The PDK used here is ASAP7 with modified .lib files: the timing, capacitance and power values were changed, while the .lef, .gds and wire RC files are unchanged. All results below are for the modified .lib, and differ from what the original PDK gives.

<file path="src/rtl/bcd_mul_digit_if.sv">
// Request/response bundle for the serial BCD digit multiplier.
// The master drives the operands and start; the slave returns product and status.
interface bcd_mul_digit_if #(
    parameter int DIGITS = 4
);
    logic                      start;
    logic [4*DIGITS-1:0]       a;
    logic [3:0]                m;
    logic [4*(DIGITS+1)-1:0]   p;
    logic                      busy;
    logic                      done;
    logic                      err;

    modport master (output start, a, m, input p, busy, done, err);
    modport slave  (input start, a, m, output p, busy, done, err);
endinterface

</file>
<file path="src/rtl/bcd_mul_digit.sv">
// Serial N-digit packed-BCD times one BCD digit multiplier.
// One product digit is produced per clock; done pulses when p and err are final.
module bcd_mul_digit #(
    parameter int DIGITS = 4
) (
    input  logic             clk,
    input  logic             rst,
    bcd_mul_digit_if.slave   bus
);
    localparam logic [1:0] IDLE = 2'd0;
    localparam logic [1:0] CALC = 2'd1;
    localparam logic [1:0] DONE = 2'd2;

    localparam int            IW   = (DIGITS > 1) ? $clog2(DIGITS) : 1;
    localparam logic [IW-1:0] LAST = IW'(DIGITS - 1);

    logic [1:0]                state;
    logic [4*DIGITS-1:0]       a_q;
    logic [3:0]                m_q;
    logic [3:0]                carry;
    logic [IW-1:0]             idx;
    logic [4*(DIGITS+1)-1:0]   p_q;
    logic                      err_q;

    logic       bad;
    logic [3:0] digit;
    logic [6:0] t;
    logic [3:0] t_lo;
    logic [3:0] t_hi;

    // NOTE: bad gets its default before the loop, so no path leaves it unassigned (no latch).
    always_comb begin
        bad = (bus.m > 4'd9);
        for (int i = 0; i < DIGITS; i++) begin
            if (bus.a[4*i +: 4] > 4'd9) begin
                bad = 1'b1;
            end
        end
    end

    // Worst case 9*9 + 8 = 89, so the carry into the next digit never exceeds 8.
    always_comb begin
        digit = a_q[{idx, 2'b00} +: 4];
        t     = 7'(digit) * 7'(m_q) + 7'(carry);
        t_lo  = 4'(t % 7'd10);
        t_hi  = 4'(t / 7'd10);
    end

    // NOTE: sequential state uses non-blocking assignments so every register samples pre-edge values.
    always_ff @(posedge clk or posedge rst) begin
        if (rst) begin
            state <= IDLE;
            a_q   <= '0;
            m_q   <= '0;
            carry <= '0;
            idx   <= '0;
            p_q   <= '0;
            err_q <= 1'b0;
        end else begin
            case (state)
                IDLE: begin
                    if (bus.start) begin
                        a_q   <= bus.a;
                        m_q   <= bus.m;
                        p_q   <= '0;
                        carry <= '0;
                        idx   <= '0;
                        err_q <= bad;
                        state <= bad ? DONE : CALC;
                    end
                end
                CALC: begin
                    p_q[{idx, 2'b00} +: 4] <= t_lo;
                    carry                  <= t_hi;
                    if (idx == LAST) begin
                        p_q[4*DIGITS +: 4] <= t_hi;
                        state              <= DONE;
                    end else begin
                        idx <= idx + 1'b1;
                    end
                end
                DONE:    state <= IDLE;
                default: state <= IDLE;
            endcase
        end
    end

    assign bus.p    = p_q;
    assign bus.err  = err_q;
    assign bus.busy = (state != IDLE);
    assign bus.done = (state == DONE);
endmodule
</file>
<file path="src/flat_wrapper.sv">
// flat-port wrapper written by rule: the top's interface ports become plain ports
module bcd_mul_digit_flat 
#(
    parameter int DIGITS = 4
)
  (clk, rst, bus_start, bus_a, bus_m, bus_p, bus_busy, bus_done, bus_err);
  bcd_mul_digit_if #(.DIGITS(DIGITS)) bus_i ();
  input  logic clk;
  input  logic rst;
  input wire logic [$bits(bus_i.start)-1:0] bus_start;
  input wire logic [$bits(bus_i.a)-1:0] bus_a;
  input wire logic [$bits(bus_i.m)-1:0] bus_m;
  output wire logic [$bits(bus_i.p)-1:0] bus_p;
  output wire logic [$bits(bus_i.busy)-1:0] bus_busy;
  output wire logic [$bits(bus_i.done)-1:0] bus_done;
  output wire logic [$bits(bus_i.err)-1:0] bus_err;
  assign bus_i.start = bus_start;
  assign bus_i.a = bus_a;
  assign bus_i.m = bus_m;
  assign bus_p = bus_i.p;
  assign bus_busy = bus_i.busy;
  assign bus_done = bus_i.done;
  assign bus_err = bus_i.err;
  bcd_mul_digit #(.DIGITS(DIGITS)) u_core (.clk(clk), .rst(rst), .bus(bus_i));
endmodule
</file>
<file path="config.mk">
export PLATFORM = asap7
export DESIGN_NAME = bcd_mul_digit_flat
export DESIGN_NICKNAME = d
export VERILOG_FILES = /design/src/rtl/bcd_mul_digit_if.sv /design/src/rtl/bcd_mul_digit.sv /design/src/flat_wrapper.sv
export SDC_FILE = /design/constraint.sdc
export NUM_CORES = 1
export LEC_CHECK = 0
export ABC_CLOCK_PERIOD_IN_PS = 870
export BUFFER_PORTS_ARGS = -buffer_cell BUFx2_ASAP7_75t_R
export CORE_MARGIN = 2.5
export CORE_UTILIZATION = 38
export CORNER = TC
export DETAILED_ROUTE_END_ITERATION = 8
export SYNTH_ARGS = -nofsm -noshare
export SYNTH_HDL_FRONTEND = slang
export SYNTH_SLANG_ARGS = --single-unit
export TC_NLDM_LIB_FILES = /design/modified/asap7sc7p5t_AO_RVT_TT_nldm_211120.lib /design/modified/asap7sc7p5t_INVBUF_RVT_TT_nldm_220122.lib /design/modified/asap7sc7p5t_OA_RVT_TT_nldm_211120.lib /design/modified/asap7sc7p5t_SIMPLE_RVT_TT_nldm_211120.lib /design/modified/asap7sc7p5t_SEQ_RVT_TT_nldm_220123.lib
</file>
<file path="constraint.sdc">
# times in ps, capacitances in fF
create_clock -name clk -period 870 [get_ports clk]
set_input_delay 43.5 -clock clk [delete_from_list [all_inputs] [get_ports clk]]
set_output_delay 43.5 -clock clk [all_outputs]
set_load 0.5 [all_outputs]
</file>
<file path="asap7_excerpts/config.mk">
# Excerpt of asap7/config.mk
# A value set with ?= is a default, which the design's own settings replace.
export DONT_USE_CELLS          = *x1p*_ASAP7* *xp*_ASAP7*
export DONT_USE_CELLS          += SDF* ICG*
export IO_PLACER_H             ?= M4
export IO_PLACER_V             ?= M5
export PLACE_DENSITY ?= 0.60
export MIN_ROUTING_LAYER       ?= M2
export MIN_CLK_ROUTING_LAYER   ?= M4
export MAX_ROUTING_LAYER       ?= M7
</file>
<file path="asap7_excerpts/tech.lef">
# Excerpt of asap7/lef/asap7_tech_1x_201209.lef
LAYER M2
  TYPE ROUTING ;
  DIRECTION HORIZONTAL ;
  WIDTH 0.018 ;
  PITCH 0.045 0.036 ;
END M2
LAYER M3
  TYPE ROUTING ;
  DIRECTION VERTICAL ;
  PITCH 0.036 ;
  WIDTH 0.018 ;
END M3
LAYER M4
  TYPE ROUTING ;
  DIRECTION HORIZONTAL ;
  PITCH 0.048 ;
  WIDTH 0.024 ;
END M4
LAYER M5
  TYPE ROUTING ;
  DIRECTION VERTICAL ;
  PITCH 0.048 ;
  WIDTH 0.024 ;
END M5
LAYER M6
  TYPE ROUTING ;
  DIRECTION HORIZONTAL ;
  PITCH 0.064 ;
  WIDTH 0.032 ;
END M6
LAYER M7
  TYPE ROUTING ;
  DIRECTION VERTICAL ;
  PITCH 0.064 ;
  WIDTH 0.032 ;
  TYPE ROUTING ;
  DIRECTION VERTICAL ;
END M7
# Excerpt of asap7/lef/asap7sc7p5t_28_R_1x_220121a.lef
SITE asap7sc7p5t
  CLASS CORE ;
  SIZE 0.054 BY 0.270 ;
END asap7sc7p5t
</file>
<file path="asap7_excerpts/setRC.tcl">
# Excerpt of asap7/setRC.tcl
# Resistance in kohm and capacitance in fF, per um of wire. Final timing uses extracted values instead.
set_layer_rc -layer M2 -resistance 4.62311E-02 -capacitance 1.84542E-01
set_layer_rc -layer M3 -resistance 3.63251E-02 -capacitance 1.53955E-01
set_layer_rc -layer M4 -resistance 2.03083E-02 -capacitance 1.89434E-01
set_layer_rc -layer M5 -resistance 1.93005E-02 -capacitance 1.71593E-01
set_layer_rc -layer M6 -resistance 1.18619E-02 -capacitance 1.76146E-01
set_layer_rc -layer M7 -resistance 1.25311E-02 -capacitance 1.47030E-01
set_wire_rc -signal -resistance 3.23151E-02 -capacitance 1.73323E-01
set_wire_rc -clock -resistance 5.13971E-02 -capacitance 1.44549E-01
</file>
<file path="asap7_excerpts/modified/cells.lib">
/* modified .lib: these are not the original PDK's values */
/* Excerpt of the modified library that the flow read. Cells: for some kinds of gate, the type with
   the most instances after synthesis. Some cells of the worst setup path after layout are included.
   Delay tables are given for some arcs of that path, cut to the rows and columns near its slews and
   loads. Of an arc's conditions, only those that set its delay on the path are kept. Further tables
   are examples, with their first few index points only. All files have the units and conditions of
   the first. Other cells, attributes and tables are omitted. */
/* /design/modified/asap7sc7p5t_AO_RVT_TT_nldm_211120.lib (modified) */
library (asap7sc7p5t_AO_RVT_TT_nldm_211120) {
  delay_model : table_lookup;
  capacitive_load_unit (1,ff);
  leakage_power_unit : "1pW";
  time_unit : "1ps";
  voltage_unit : "1V";
  nom_voltage : 0.7;
  lu_table_template (delay_template_7x7_x1) {
    variable_1 : input_net_transition;
    variable_2 : total_output_net_capacitance;
  }
  cell (AO21x1_ASAP7_75t_R) {
    area : 0.08748;
    leakage_power () {
      value : 175.933;
    }
    pin (Y) {
      direction : output;
      function : "(A1 * A2) + (B)";
      max_capacitance : 46.08;
      timing () {
        related_pin : "B";
        timing_sense : positive_unate;
        timing_type : combinational;
        when : "(!A1 * A2)";
        cell_rise (delay_template_7x7_x1) {
          index_1 ("20, 40, 80");
          index_2 ("0.72, 1.44, 2.88");
          values ( \
            "19.2223, 22.4464, 28.5452", \
            "23.5348, 26.8101, 32.9744", \
            "29.391, 32.7477, 38.8721" \
          );
        }
      }
    }
    pin (A1) {
      direction : input;
      capacitance : 0.66723;
      rise_capacitance : 0.66723;
      fall_capacitance : 0.656975;
    }
    pin (A2) {
      direction : input;
      capacitance : 0.684024;
      rise_capacitance : 0.684024;
      fall_capacitance : 0.683532;
    }
    pin (B) {
      direction : input;
      capacitance : 0.684884;
      rise_capacitance : 0.677412;
      fall_capacitance : 0.684884;
    }
  }
}
/* /design/modified/asap7sc7p5t_INVBUF_RVT_TT_nldm_220122.lib (modified) */
library (asap7sc7p5t_INVBUF_RVT_TT_nldm_211120) {
  lu_table_template (delay_template_7x7_x1) {
    variable_1 : input_net_transition;
    variable_2 : total_output_net_capacitance;
  }
  cell (BUFx2_ASAP7_75t_R) {
    area : 0.0729;
    leakage_power () {
      value : 334.244;
    }
    pin (Y) {
      direction : output;
      function : "A";
      max_capacitance : 92.16;
    }
    pin (A) {
      direction : input;
      capacitance : 0.737305;
      rise_capacitance : 0.737305;
      fall_capacitance : 0.737237;
    }
  }
  cell (BUFx3_ASAP7_75t_R) {
    area : 0.08748;
    pin (Y) {
      direction : output;
      function : "A";
      max_capacitance : 92.16;
      timing () {
        related_pin : "A";
        timing_sense : positive_unate;
        timing_type : combinational;
        cell_rise (delay_template_7x7_x1) {
          index_1 ("20, 40, 80");
          index_2 ("5.76, 11.52, 23.04");
          values ( \
            "19.1423, 24.6805, 35.5911", \
            "22.9539, 28.5619, 39.4609", \
            "28.0863, 33.6985, 44.6178" \
          );
        }
      }
    }
    pin (A) {
      direction : input;
      capacitance : 0.868834;
      rise_capacitance : 0.868834;
      fall_capacitance : 0.868801;
    }
  }
  cell (INVx1_ASAP7_75t_R) {
    area : 0.04374;
    leakage_power () {
      value : 79.2961;
    }
    pin (Y) {
      direction : output;
      function : "!A";
      max_capacitance : 46.08;
      timing () {
        related_pin : "A";
        timing_sense : negative_unate;
        timing_type : combinational;
        cell_rise (delay_template_7x7_x1) {
          index_1 ("40, 80, 160");
          index_2 ("2.88, 5.76, 11.52");
          values ( \
            "29.0832, 41.1608, 64.3884", \
            "39.9029, 55.9492, 80.2918", \
            "54.6528, 77.0139, 109.283" \
          );
        }
      }
    }
    pin (A) {
      direction : input;
      capacitance : 0.657124;
      rise_capacitance : 0.657124;
      fall_capacitance : 0.656826;
    }
  }
}
/* /design/modified/asap7sc7p5t_OA_RVT_TT_nldm_211120.lib (modified) */
library (asap7sc7p5t_OA_RVT_TT_nldm_211120) {
  lu_table_template (delay_template_7x7_x1) {
    variable_1 : input_net_transition;
    variable_2 : total_output_net_capacitance;
  }
  power_lut_template (power_template_7x7_x1) {
    variable_1 : input_transition_time;
    variable_2 : total_output_net_capacitance;
  }
  cell (OA21x2_ASAP7_75t_R) {
    area : 0.10206;
    leakage_power () {
      value : 355.644;
    }
    pin (Y) {
      direction : output;
      function : "(A1 * B) + (A2 * B)";
      max_capacitance : 92.16;
      internal_power () {
        related_pin : "B";
        when : "(!A1 * A2)";
        rise_power (power_template_7x7_x1) {
          index_1 ("5, 10, 20");
          index_2 ("1.44, 2.88, 5.76");
          values ( \
            "0.245434, 0.257294, 0.269328", \
            "0.240201, 0.251704, 0.264045", \
            "0.234288, 0.239614, 0.253017" \
          );
        }
      }
    }
    pin (A1) {
      direction : input;
      capacitance : 0.693355;
      rise_capacitance : 0.683931;
      fall_capacitance : 0.693355;
    }
    pin (A2) {
      direction : input;
      capacitance : 0.731114;
      rise_capacitance : 0.729905;
      fall_capacitance : 0.731114;
    }
    pin (B) {
      direction : input;
      capacitance : 0.715817;
      rise_capacitance : 0.715817;
      fall_capacitance : 0.706389;
    }
  }
  cell (OA31x2_ASAP7_75t_R) {
    area : 0.2187;
    pin (Y) {
      direction : output;
      function : "(A1 * B1) + (A2 * B1) + (A3 * B1)";
      max_capacitance : 92.16;
      timing () {
        related_pin : "A2";
        timing_sense : positive_unate;
        timing_type : combinational;
        cell_rise (delay_template_7x7_x1) {
          index_1 ("20, 40");
          index_2 ("1.44, 2.88");
          values ( \
            "24.9942, 28.2207", \
            "30.0414, 33.261" \
          );
        }
      }
    }
    pin (A1) {
      direction : input;
      capacitance : 1.1022;
      rise_capacitance : 1.08195;
      fall_capacitance : 1.1022;
    }
    pin (A2) {
      direction : input;
      capacitance : 1.1079;
      rise_capacitance : 1.08968;
      fall_capacitance : 1.1079;
    }
    pin (A3) {
      direction : input;
      capacitance : 1.32955;
      rise_capacitance : 1.32955;
      fall_capacitance : 1.32771;
    }
    pin (B1) {
      direction : input;
      capacitance : 0.62725;
      rise_capacitance : 0.62725;
      fall_capacitance : 0.617561;
    }
  }
}
/* /design/modified/asap7sc7p5t_SIMPLE_RVT_TT_nldm_211120.lib (modified) */
library (asap7sc7p5t_SIMPLE_RVT_TT_nldm_211120) {
  lu_table_template (delay_template_7x7_x1) {
    variable_1 : input_net_transition;
    variable_2 : total_output_net_capacitance;
  }
  power_lut_template (power_template_7x7_x1) {
    variable_1 : input_transition_time;
    variable_2 : total_output_net_capacitance;
  }
  cell (AND2x2_ASAP7_75t_R) {
    area : 0.08748;
    leakage_power () {
      value : 172.254;
    }
    pin (Y) {
      direction : output;
      function : "(A * B)";
      max_capacitance : 92.16;
    }
    pin (A) {
      direction : input;
      capacitance : 0.604158;
      rise_capacitance : 0.604158;
      fall_capacitance : 0.587629;
    }
    pin (B) {
      direction : input;
      capacitance : 0.657902;
      rise_capacitance : 0.657531;
      fall_capacitance : 0.657902;
    }
  }
  cell (AND4x1_ASAP7_75t_R) {
    area : 0.10206;
    pin (Y) {
      direction : output;
      function : "(A * B * C * D)";
      max_capacitance : 46.08;
      timing () {
        related_pin : "D";
        timing_sense : positive_unate;
        timing_type : combinational;
        cell_rise (delay_template_7x7_x1) {
          index_1 ("10, 20, 40");
          index_2 ("2.88, 5.76, 11.52");
          values ( \
            "32.8939, 42.5995, 60.8669", \
            "34.1161, 43.8156, 62.0977", \
            "36.2334, 45.9548, 64.2449" \
          );
        }
      }
    }
    pin (A) {
      direction : input;
      capacitance : 0.743275;
      rise_capacitance : 0.741829;
      fall_capacitance : 0.743275;
    }
    pin (B) {
      direction : input;
      capacitance : 0.690651;
      rise_capacitance : 0.690651;
      fall_capacitance : 0.676461;
    }
    pin (C) {
      direction : input;
      capacitance : 0.68663;
      rise_capacitance : 0.68663;
      fall_capacitance : 0.670112;
    }
    pin (D) {
      direction : input;
      capacitance : 0.709724;
      rise_capacitance : 0.709724;
      fall_capacitance : 0.693503;
    }
  }
  cell (FAx1_ASAP7_75t_R) {
    area : 0.20412;
    leakage_power () {
      value : 384.062;
    }
    pin (CON) {
      direction : output;
      function : "(!A * !B) + (!A * !CI) + (!B * !CI)";
      max_capacitance : 46.08;
      timing () {
        related_pin : "B";
        timing_sense : negative_unate;
        timing_type : combinational;
        when : "(!A * CI)";
        cell_rise (delay_template_7x7_x1) {
          index_1 ("10, 20, 40");
          index_2 ("2.88, 5.76");
          values ( \
            "45.5707, 71.6445", \
            "49.2833, 75.4889", \
            "56.6288, 82.8959" \
          );
        }
      }
    }
    pin (SN) {
      direction : output;
      function : "(A * B * !CI) + (A * !B * CI) + (!A * B * CI) + (!A * !B * !CI)";
      max_capacitance : 46.08;
    }
    pin (A) {
      direction : input;
      capacitance : 2.75871;
      rise_capacitance : 2.75317;
      fall_capacitance : 2.75871;
    }
    pin (B) {
      direction : input;
      capacitance : 3.01503;
      rise_capacitance : 3.01375;
      fall_capacitance : 3.01503;
    }
    pin (CI) {
      direction : input;
      capacitance : 2.25663;
      rise_capacitance : 2.25337;
      fall_capacitance : 2.25663;
    }
  }
  cell (NAND2x1_ASAP7_75t_R) {
    area : 0.08748;
    leakage_power () {
      value : 194.332;
    }
    pin (Y) {
      direction : output;
      function : "(!A) + (!B)";
      max_capacitance : 46.08;
      timing () {
        related_pin : "B";
        timing_sense : negative_unate;
        timing_type : combinational;
        cell_rise (delay_template_7x7_x1) {
          index_1 ("20, 40");
          index_2 ("1.44, 2.88, 5.76");
          values ( \
            "14.0951, 19.0273, 28.6863", \
            "18.9103, 25.1044, 35.1256" \
          );
        }
      }
      internal_power () {
        related_pin : "B";
        rise_power (power_template_7x7_x1) {
          index_1 ("5, 10, 20");
          index_2 ("0.72, 1.44");
          values ( \
            "0.383912, 0.399184", \
            "0.368809, 0.380774", \
            "0.353868, 0.362972" \
          );
        }
      }
    }
    pin (A) {
      direction : input;
      capacitance : 1.12881;
      rise_capacitance : 1.12881;
      fall_capacitance : 1.08753;
    }
    pin (B) {
      direction : input;
      capacitance : 1.12898;
      rise_capacitance : 1.12728;
      fall_capacitance : 1.12898;
    }
  }
  cell (NOR2x1_ASAP7_75t_R) {
    area : 0.08748;
    leakage_power () {
      value : 120.632;
    }
    pin (Y) {
      direction : output;
      function : "(!A * !B)";
      max_capacitance : 46.08;
      timing () {
        related_pin : "B";
        timing_sense : negative_unate;
        timing_type : combinational;
        cell_fall (delay_template_7x7_x1) {
          index_1 ("20, 40");
          index_2 ("0.72, 1.44, 2.88, 5.76, 11.52");
          values ( \
            "12.0326, 15.2791, 20.463, 30.178, 49.4595", \
            "15.7366, 20.1616, 26.9904, 37.4856, 56.7205" \
          );
        }
      }
    }
    pin (A) {
      direction : input;
      capacitance : 1.43194;
      rise_capacitance : 1.37815;
      fall_capacitance : 1.43194;
    }
    pin (B) {
      direction : input;
      capacitance : 1.45457;
      rise_capacitance : 1.45457;
      fall_capacitance : 1.45104;
    }
  }
  cell (OR3x1_ASAP7_75t_R) {
    area : 0.08748;
    leakage_power () {
      value : 223.257;
    }
    pin (Y) {
      direction : output;
      function : "(A) + (B) + (C)";
      max_capacitance : 46.08;
      timing () {
        related_pin : "A";
        timing_sense : positive_unate;
        timing_type : combinational;
        cell_rise (delay_template_7x7_x1) {
          index_1 ("5, 10");
          index_2 ("0.72, 1.44");
          values ( \
            "13.7038, 16.8559", \
            "15.4298, 18.5759" \
          );
        }
      }
    }
    pin (A) {
      direction : input;
      capacitance : 0.863603;
      rise_capacitance : 0.863603;
      fall_capacitance : 0.860542;
    }
    pin (B) {
      direction : input;
      capacitance : 0.807471;
      rise_capacitance : 0.790945;
      fall_capacitance : 0.807471;
    }
    pin (C) {
      direction : input;
      capacitance : 0.807888;
      rise_capacitance : 0.789821;
      fall_capacitance : 0.807888;
    }
  }
  cell (TIEHIx1_ASAP7_75t_R) {
    area : 0.04374;
    leakage_power () {
      value : 1.85889;
    }
    pin (H) {
      direction : output;
      function : "1";
    }
  }
  cell (XNOR2x2_ASAP7_75t_R) {
    area : 0.16038;
    leakage_power () {
      value : 368.998;
    }
    pin (Y) {
      direction : output;
      function : "(A * B) + (!A * !B)";
      max_capacitance : 92.16;
      timing () {
        related_pin : "A";
        timing_sense : negative_unate;
        timing_type : combinational;
        when : "!B";
        cell_rise (delay_template_7x7_x1) {
          index_1 ("40, 80");
          index_2 ("1.44, 2.88, 5.76");
          values ( \
            "27.3099, 29.7634, 34.2163", \
            "31.5412, 33.9861, 38.4397" \
          );
        }
      }
    }
    pin (A) {
      direction : input;
      capacitance : 1.07965;
      rise_capacitance : 1.07492;
      fall_capacitance : 1.07965;
    }
    pin (B) {
      direction : input;
      capacitance : 1.04379;
      rise_capacitance : 1.04379;
      fall_capacitance : 0.927705;
    }
  }
}
/* /design/modified/asap7sc7p5t_SEQ_RVT_TT_nldm_220123.lib (modified) */
library (asap7sc7p5t_SEQ_RVT_TT_nldm_220123) {
  lu_table_template (delay_template_7x7) {
    variable_1 : input_net_transition;
    variable_2 : total_output_net_capacitance;
  }
  power_lut_template (passive_power_template_7x1) {
    variable_1 : input_transition_time;
  }
  cell (DFFASRHQNx1_ASAP7_75t_R) {
    area : 0.37908;
    leakage_power () {
      value : 464.574;
    }
    pin (QN) {
      direction : output;
      function : "IQN";
      max_capacitance : 46.08;
      timing () {
        related_pin : "CLK";
        timing_sense : non_unate;
        timing_type : rising_edge;
        cell_rise (delay_template_7x7) {
          index_1 ("20, 40, 80");
          index_2 ("1.44, 2.88, 5.76");
          values ( \
            "44.3292, 50.4676, 60.6218", \
            "48.3347, 54.481, 64.6381", \
            "54.0245, 60.1708, 70.3278" \
          );
        }
      }
    }
    pin (CLK) {
      direction : input;
      capacitance : 0.611027;
      rise_capacitance : 0.611027;
      fall_capacitance : 0.608647;
      internal_power () {
        when : "(!D * !RESETN * !SETN * !QN)";
        rise_power (passive_power_template_7x1) {
          index_1 ("5, 10, 20");
          values ( \
            "0.341778, 0.338058, 0.331812" \
          );
        }
      }
    }
    pin (D) {
      direction : input;
      capacitance : 0.741416;
      rise_capacitance : 0.741416;
      fall_capacitance : 0.737557;
    }
    pin (RESETN) {
      direction : input;
      capacitance : 0.976523;
      rise_capacitance : 0.976523;
      fall_capacitance : 0.973268;
    }
    pin (SETN) {
      direction : input;
      capacitance : 1.42487;
      rise_capacitance : 1.42196;
      fall_capacitance : 1.42487;
    }
    ff (IQN,IQNN) {
      clear : "!SETN";
      clocked_on : "CLK";
      next_state : "!D";
      preset : "!RESETN";
    }
  }
}
</file>
(results with the modified .lib)
Word level (Yosys, flattened, before mapping)

Index checks and enable logic that the tools add are counted.

Register bits after elaboration: 49
Bits in latches: 0
Memory bits (writable): 0
Bits in read-only memories: 0
Output and inout port bits: 23
Memories kept: 0

Add/subtract/negate cells: 3
Multiply operators: 1
Div/mod/pow operators: 2
Order comparisons: 5
Equality and inequality tests: 6
Shift-type cells: 3
Mux-type cells: 17
Bitwise operators: 0
Reductions and logical operators: 7

Operators by type and width:

| kind                                                 | number |
|---|---|
| one-hot mux 20 bit (2 select lines)                  | 1 |
| bitwise mux 20 bit                                   | 1 |
| > comparator 4 bit, second input constant            | 5 |
| two-way mux 20 bit                                   | 1 |
| variable shift 4 x 6 -> 20 bit, first input constant | 1 |
| variable part select 4 x 6 -> 20 bit                 | 1 |
| variable part select 16 x 5 -> 4 bit                 | 1 |
| two-way mux 2 bit                                    | 5 |
| two-way mux 4 bit                                    | 2 |
| one-hot mux 2 bit (2 select lines)                   | 2 |
| one-hot mux 4 bit (2 select lines)                   | 1 |
| adder 7 x 4 -> 7 bit                                 | 1 |
| divider 7 x 4 -> 7 bit, second input constant        | 1 |
| modulo 7 x 4 -> 7 bit, second input constant         | 1 |
| multiplier 4 x 4 -> 7 bit                            | 1 |
| negator 4 -> 6 bit                                   | 1 |
| AND reduction 2 bit                                  | 3 |
| equality test 2 bit, second input constant           | 2 |
| two-way mux 1 bit                                    | 4 |
| inequality test 2 bit, second input constant         | 2 |
| nonzero test 2 bit                                   | 2 |
| AND reduction 3 bit                                  | 1 |
| adder 2 x 1 -> 2 bit, second input constant          | 1 |
| equality test 2 x 1 -> 1 bit, second input constant  | 1 |
| other kinds (2)                                      | 2 |

Depth between registers and ports, before layout

Word-level depth: 8
Gate-level depth with buffers: 21

Worst setup path before layout

OpenSTA, ideal clock, no wires.

Kind: flip-flop to flip-flop
From: register u_core.idx[1]
To: register u_core.p_q[5] (netlist: u_core.bus.p[5])
Arrival time: 786.2 ps
Required time: 856.4 ps
Path slack: 70.2 ps
Stages on the path, launching flop included: 18
Path buffers: 0
Period minus slack after synthesis: 799.8 ps
Path through: DFFASRHQNx1 > INVx3 > AO211x2 > AND2x2 > NOR2x1 > XNOR2x2 > XNOR2x2 > FAx1 > FAx1 > INVx1 > FAx1 > INVx1 > AND3x1 > AO32x1 > OR4x1 > AOI221x1 > AND3x2 > OA31x2

Word-level cells in the longest chain between the ends: 7
Elaborated cells on any way between the ends: 9
Classes of those cells: add/sub (2); mul (1); div (1); shift (3); mux (2)

RTL lines:

| element                                 | line                | source |
|---|---|---|
| start: declaration                      | bcd_mul_digit.sv:21 | `logic [IW-1:0] idx;` |
| start signal: assignment                | bcd_mul_digit.sv:79 | `idx <= idx + 1'b1;` |
| variable part select 16 x 5 -> 4 bit    | bcd_mul_digit.sv:43 | `digit = a_q[{idx, 2'b00} +: 4];` |
| multiplier 4 x 4 -> 7 bit               | bcd_mul_digit.sv:44 | `t = 7'(digit) * 7'(m_q) + 7'(carry);` |
| adder 7 x 4 -> 7 bit                    | bcd_mul_digit.sv:44 |  |
| modulo 7 x 4 -> 7 bit                   | bcd_mul_digit.sv:45 | `t_lo = 4'(t % 7'd10);` |
| variable part select 4 x 6 -> 20 bit    | bcd_mul_digit.sv:73 | `p_q[{idx, 2'b00} +: 4] <= t_lo;` |
| bitwise mux 20 bit (*)                  | bcd_mul_digit.sv:73 |  |
| one-hot mux 20 bit (2 select lines) (*) | bcd_mul_digit.sv:60 | `case (state)` |
| end signal: indexed assignment          | bcd_mul_digit.sv:73 |  |
| end signal: indexed assignment          | bcd_mul_digit.sv:76 | `p_q[4*DIGITS +: 4] <= t_hi;` |
| end: declaration                        | bcd_mul_digit.sv:22 | `logic [4*(DIGITS+1)-1:0] p_q;` |

Every way passes the cells marked *; elsewhere a longest branch is shown, timed or not.
A chain may end at the register's enable or synchronous reset.

Worst setup path in the final report

Same ends and word-level chain as after synthesis.

Cells and area after synthesis, for the excerpt's cell types

Instances and area:

| cell                          | number | total area (um2) |
|---|---|---|
| DFFASRHQNx1                   | 49     | 18.575 |
| INVx1                         | 45     | 1.968 |
| NAND2x1                       | 35     | 3.062 |
| OA21x2                        | 33     | 3.368 |
| AND2x2                        | 29     | 2.537 |
| AO21x1                        | 26     | 2.274 |
| XNOR2x2                       | 17     | 2.726 |
| NOR2x1                        | 16     | 1.400 |
| OR3x1                         | 14     | 1.225 |
| BUFx2                         | 13     | 0.948 |
| FAx1                          | 6      | 1.225 |
| OA31x2                        | 4      | 0.875 |
| AND4x1                        | 3      | 0.306 |
| BUFx3                         | 2      | 0.175 |
| TIEHIx1                       | 1      | 0.044 |
| types not in the excerpt (28) | 106    | 13.282 |
| all cells                     | 399    | 53.990 |

Worst setup path after layout, arc by arc

Extracted parasitics: loads include the wires, and delays are computed at the effective capacitance, not at the whole load.

Kind: flip-flop to flip-flop
Clock arrival at the launching flip-flop: 44.1 ps

Arcs:

| cell        | pins      | edge in and out | input wire delay (ps) | input slew (ps) | fanout | load (fF) | cell delay (ps) | arrival at the output (ps) |
|---|---|---|---|---|---|---|---|---|
| DFFASRHQNx1 | CLK to QN | rise to rise    | 0.0                   | 23.9            | 2      | 2.81      | 50.9            | 94.9 |
| BUFx3       | A to Y    | rise to rise    | 0.1                   | 28.1            | 13     | 12.48     | 26.7            | 121.7 |
| AND2x2      | B to Y    | rise to rise    | 0.6                   | 30.3            | 1      | 1.04      | 20.3            | 142.7 |
| AO211x2     | B to Y    | rise to rise    | 0.1                   | 8.3             | 5      | 4.01      | 31.1            | 173.8 |
| AND2x2      | B to Y    | rise to rise    | 0.4                   | 26.0            | 7      | 7.98      | 30.9            | 205.2 |
| NOR2x1      | B to Y    | rise to fall    | 1.2                   | 33.5            | 2      | 2.95      | 25.0            | 231.5 |
| XNOR2x2     | A to Y    | fall to rise    | 0.1                   | 44.7            | 1      | 1.14      | 27.3            | 258.9 |
| XNOR2x2     | B to Y    | rise to fall    | 0.1                   | 8.6             | 1      | 3.04      | 28.9            | 287.9 |
| FAx1        | B to CON  | fall to rise    | 0.2                   | 13.1            | 2      | 3.05      | 48.3            | 336.3 |
| FAx1        | CON to SN | rise to fall    | 0.0                   | 84.9            | 1      | 2.91      | 48.7            | 385.0 |
| FAx1        | A to CON  | fall to rise    | 0.3                   | 102.7           | 3      | 2.85      | 70.4            | 455.6 |
| FAx1        | CON to SN | rise to fall    | 0.0                   | 92.2            | 2      | 1.85      | 40.7            | 496.4 |
| INVx1       | A to Y    | fall to rise    | 0.1                   | 71.7            | 1      | 3.14      | 38.9            | 535.4 |
| FAx1        | B to CON  | rise to fall    | 0.2                   | 46.4            | 2      | 2.61      | 46.2            | 581.8 |
| MAJx2       | C to Y    | fall to fall    | 0.2                   | 64.6            | 2      | 1.88      | 49.6            | 631.6 |
| NAND2x1     | B to Y    | fall to rise    | 0.1                   | 20.3            | 1      | 1.57      | 14.6            | 646.2 |
| NOR2x1      | B to Y    | rise to fall    | 0.1                   | 30.0            | 1      | 0.66      | 13.5            | 659.9 |
| AO221x1     | C to Y    | fall to fall    | 0.0                   | 14.8            | 2      | 2.11      | 39.6            | 699.5 |
| XOR2x2      | B to Y    | fall to rise    | 0.1                   | 22.9            | 10     | 11.31     | 43.9            | 743.6 |
| AO21x1      | B to Y    | rise to rise    | 1.6                   | 42.9            | 1      | 0.92      | 24.8            | 770.0 |
| AND4x1      | D to Y    | rise to rise    | 0.1                   | 13.2            | 3      | 3.07      | 33.7            | 803.8 |
| AND3x2      | B to Y    | rise to rise    | 0.5                   | 27.9            | 4      | 5.79      | 34.5            | 838.8 |
| OA31x2      | A2 to Y   | rise to rise    | 1.4                   | 28.0            | 1      | 0.81      | 25.6            | 865.7 |

Arrival time: 865.7 ps
Required time: 903.3 ps
Path slack: 37.6 ps

(results with the modified .lib)
==> metrics.csv <==
metric;value;unit
Final Hold Fails;0;
average footprint of a synthesized cell;0.1353;µm²
final clock period utilization by the worst path;0.9568;
Num Clock Sinks;49;
vias in the first global route;3550;
Antenna diodes;0;
Top cell by count, worst path;FAx1;
width of the chip;16.92;µm
count of buffering cells on the critical path with inverters included;2;
starting density of the core;0.3914;
first-pass GRT wire length;1850;µm
TritonCTS clock tree;done;
area share of and/or/nand/nor cells after synthesis;0.2287;
First-pass DRT Iterations;4;
Layout area overhead;14.83;%
Pins Over Slew Limit;0;
detailed-route DRC error count;0;
Final Critical Period;832.4;ps
ys flop type;DFFASRHQNx1;
clock insertion delay at the later pin of the skew report;46;ps
count of H-tree levels built during CTS;2;
# hold bufs at CTS;0;
count of state elements after synthesis;49;
Worst-Margin Slew;222.0;ps
ratio of routed vias to standard cells;6.858;
maximum number of pins on one net before global-route repair;50;
first element of the critical path;u_core.idx[1];
Yosys cell types;43;
data arrival at the endpoint of the critical path;866;ps
Levels on crit path;20;
worst r2r path cells;20;
residual overflow from global routing;0;
# nets final;519;
critical-path cell list;BUFx3, AND2x2, AO211x2, AND2x2, NOR2x1, XNOR2x2, XNOR2x2, FAx1, FAx1, INVx1, FAx1, MAJx2, NAND2x1, NOR2x1, AO221x1, XOR2x2, AO21x1, AND4x1, AND3x2, OA31x2;
count of filler cells inserted in the layout;706;
asr flop ratio synth;1.000;
full die area;286.3;µm²
worst hold path stage count;2;
Multi-input gate area;31.80;µm²
peak clock frequency supported by timing;1201;MHz
slowest cell on the critical path;FAx1;
complex-gate fraction of the synthesized area;0.2630;
clock-pin transition on the worst setup and hold timing paths;26;ps
antenna violation net count after detailed routing;0;
Detailed Route Iter0 Violations;144;
max-capacitance violation count;0;
crit end category;flop;
die extent in y;16.92;µm
total global-route track usage;0.04927;
family of cells with the greatest summed delay on the critical path;adder cells;
result of the run;complete, no violations;
crit start category;flop;
FF/Latch Area;18.57;µm²
Avg WL per Cell;2.024;µm
reg-to-reg critical path startpoint;u_core.idx[1];
number of endpoints failing setup at the final stage;0;
number of buffers created by CTS;5;
floorplan row count;43;
routed wire length;1168;µm
DP HPWL;894.5;µm
synthesized-area fraction occupied by adder cells;0.03484;
Setup Skew;4.328;ps
number of buffers between clock root and the deepest sink;2;
cell area after technology mapping;53.99;µm²
Critical Path Fanout Max;13;
RSZ-0062 raised after global routing;no;
highest cell delay on the worst timing path;111;ps
Core ar.;137.9;µm²
vias post-DR;3957;
fraction of layout instances using a drive strength above 1;0.3788;
clock root cell;BUFx4;
synthesized-area fraction occupied by xor and xnor cells;0.06238;
data required time at the worst endpoint;903;ps
final total negative setup slack;0;ps
HP Start;bus_a[0];
port buffer count;45;
number of top-level design ports;46;
GPL Wtd Cong;0.5377;
sequential share of the synthesized area;0.3440;
Tightest Hold Check Type;input port to flop;
Yosys Warn Count;1;
Relative slew margins;0.3063;
kind of critical path;flop to flop;
largest family of logic cells by synthesized area;compound AO/OA/AOI/OAI gates;
number of instances in the synthesized netlist;399;
==> timing repair <==
action,CTS,global route
setup buffers,0,2
gates resized for setup,0,0
endpoints found under the setup margin,0,12
==> cell type report <==
| type | instances | area share |
|---|---|---|
| multi-input combinational | 284 | 0.5129 |
| sequential | 49 | 0.2996 |
| timing repair buffer | 53 | 0.06421 |
| tap | 86 | 0.04045 |
| inverter | 48 | 0.03504 |
| tie | 49 | 0.03457 |
| clock buffer | 5 | 0.008231 |
| clock inverter | 3 | 0.004939 |
==> path summary, 6_finish.rpt <==
path / slack, ps / end
setup / recovery: 38 / u_core.bus.p[5]
max in group asynchronous: 795 / u_core.m_q[0]
min in group asynchronous: 33 / u_core.bus.p[2]
hold / removal: 14 / u_core.a_q[0]
setup reg to reg: 38 / u_core.bus.p[5]
hold reg to reg: 42 / u_core.carry[2]
==> state kept, by name (all words and copies together) (netlist names) <==
register	cells
u_core.idx	2
u_core.m_q	4
u_core.a_q	16
u_core.bus.p	20
u_core.state	2
u_core.carry	4
u_core.bus.err	1
==> cells in the mapped netlist, types with 4 or more instances <==
library cell,instances,area (µm²)
DFFASRHQNx1,49,18.57
INVx1,45,1.968
NAND2x1,35,3.062
OA21x2,33,3.368
AND2x2,29,2.537
AO21x1,26,2.274
AND3x1,21,1.837
XNOR2x2,17,2.726
NOR2x1,16,1.400
OR3x1,14,1.225
BUFx2,13,0.9477
OAI22x1,9,1.312
OA211x2,8,0.9331
OAI21x1,7,0.8165
OR4x1,7,0.7144
AO211x2,6,1.400
FAx1,6,1.225
AOI211x1,5,0.8748
MAJx2,5,0.6561
AO21x2,4,0.4082
AO221x1,4,0.5832
OA31x2,4,0.8748
XOR2x2,4,0.6415
==> routing by layer <==
layer	global-route usage	part of all wire	wire [µm]	vias up
M1	-	-	-	1493
M5	0.01334	0.033	38	0
M4	0.01944	0.093	109	35
M3	0.09980	0.51	591	211
M2	0.1061	0.37	428	2218
M7	0	0	0	-
M6	0	0	0	0
==> cells by family (layout without fill, tap and decap cells) <==
kind of cell,after synthesis,after routing
buf+inv,65,109
other cells,1,49
flops,49,49
simple gates,136,136
compound gates,116,116
xor+xnor,21,21
fa+ha+maj,11,11
==> stage by stage <==
step	cell area (µm²)	cells	utilization	worst slack (ps)	hold slack [ps]
floorplan	56.09	447	-	70.23	41.51
global placement	61.00	567	0.4423	28.92	42.92
detailed placement	61.00	567	0.4423	13.34	43.18
CTS	61.82	575	0.4482	9.210	13.85
global route	61.99	577	0.4495	7.479	12.89
finish	61.99	577	0.4495	37.57	14.11
==> cells in the final DEF, fill, tap and decap left out, types with 2 or more instances in the layout <==
cell type,instances
BUFx2,45
AND4x1,3
TIEHIx1,49
XOR2x2,4
AOI21x1,2
INVx2,3
DFFASRHQNx1,49
MAJx2,5
NOR2x1,16
INVx1,44
AO211x2,6
AND3x1,21
OA21x2,33
AND2x2,29
XNOR2x2,17
BUFx4,5
OR5x1,2
AO221x1,4
BUFx3,8
NAND2x1,35
AO21x2,4
AOI211x1,5
OA31x2,4
AO32x1,3
OR4x1,7
AO21x1,26
OR2x2,3
OAI21x1,7
AND2x4,2
FAx1,6
OA211x2,8
INVx3,2
OAI22x1,9
OR3x1,14
Power is not shown: default switching activity piles up to over one toggle a cycle in this logic, so the estimate is an artifact.
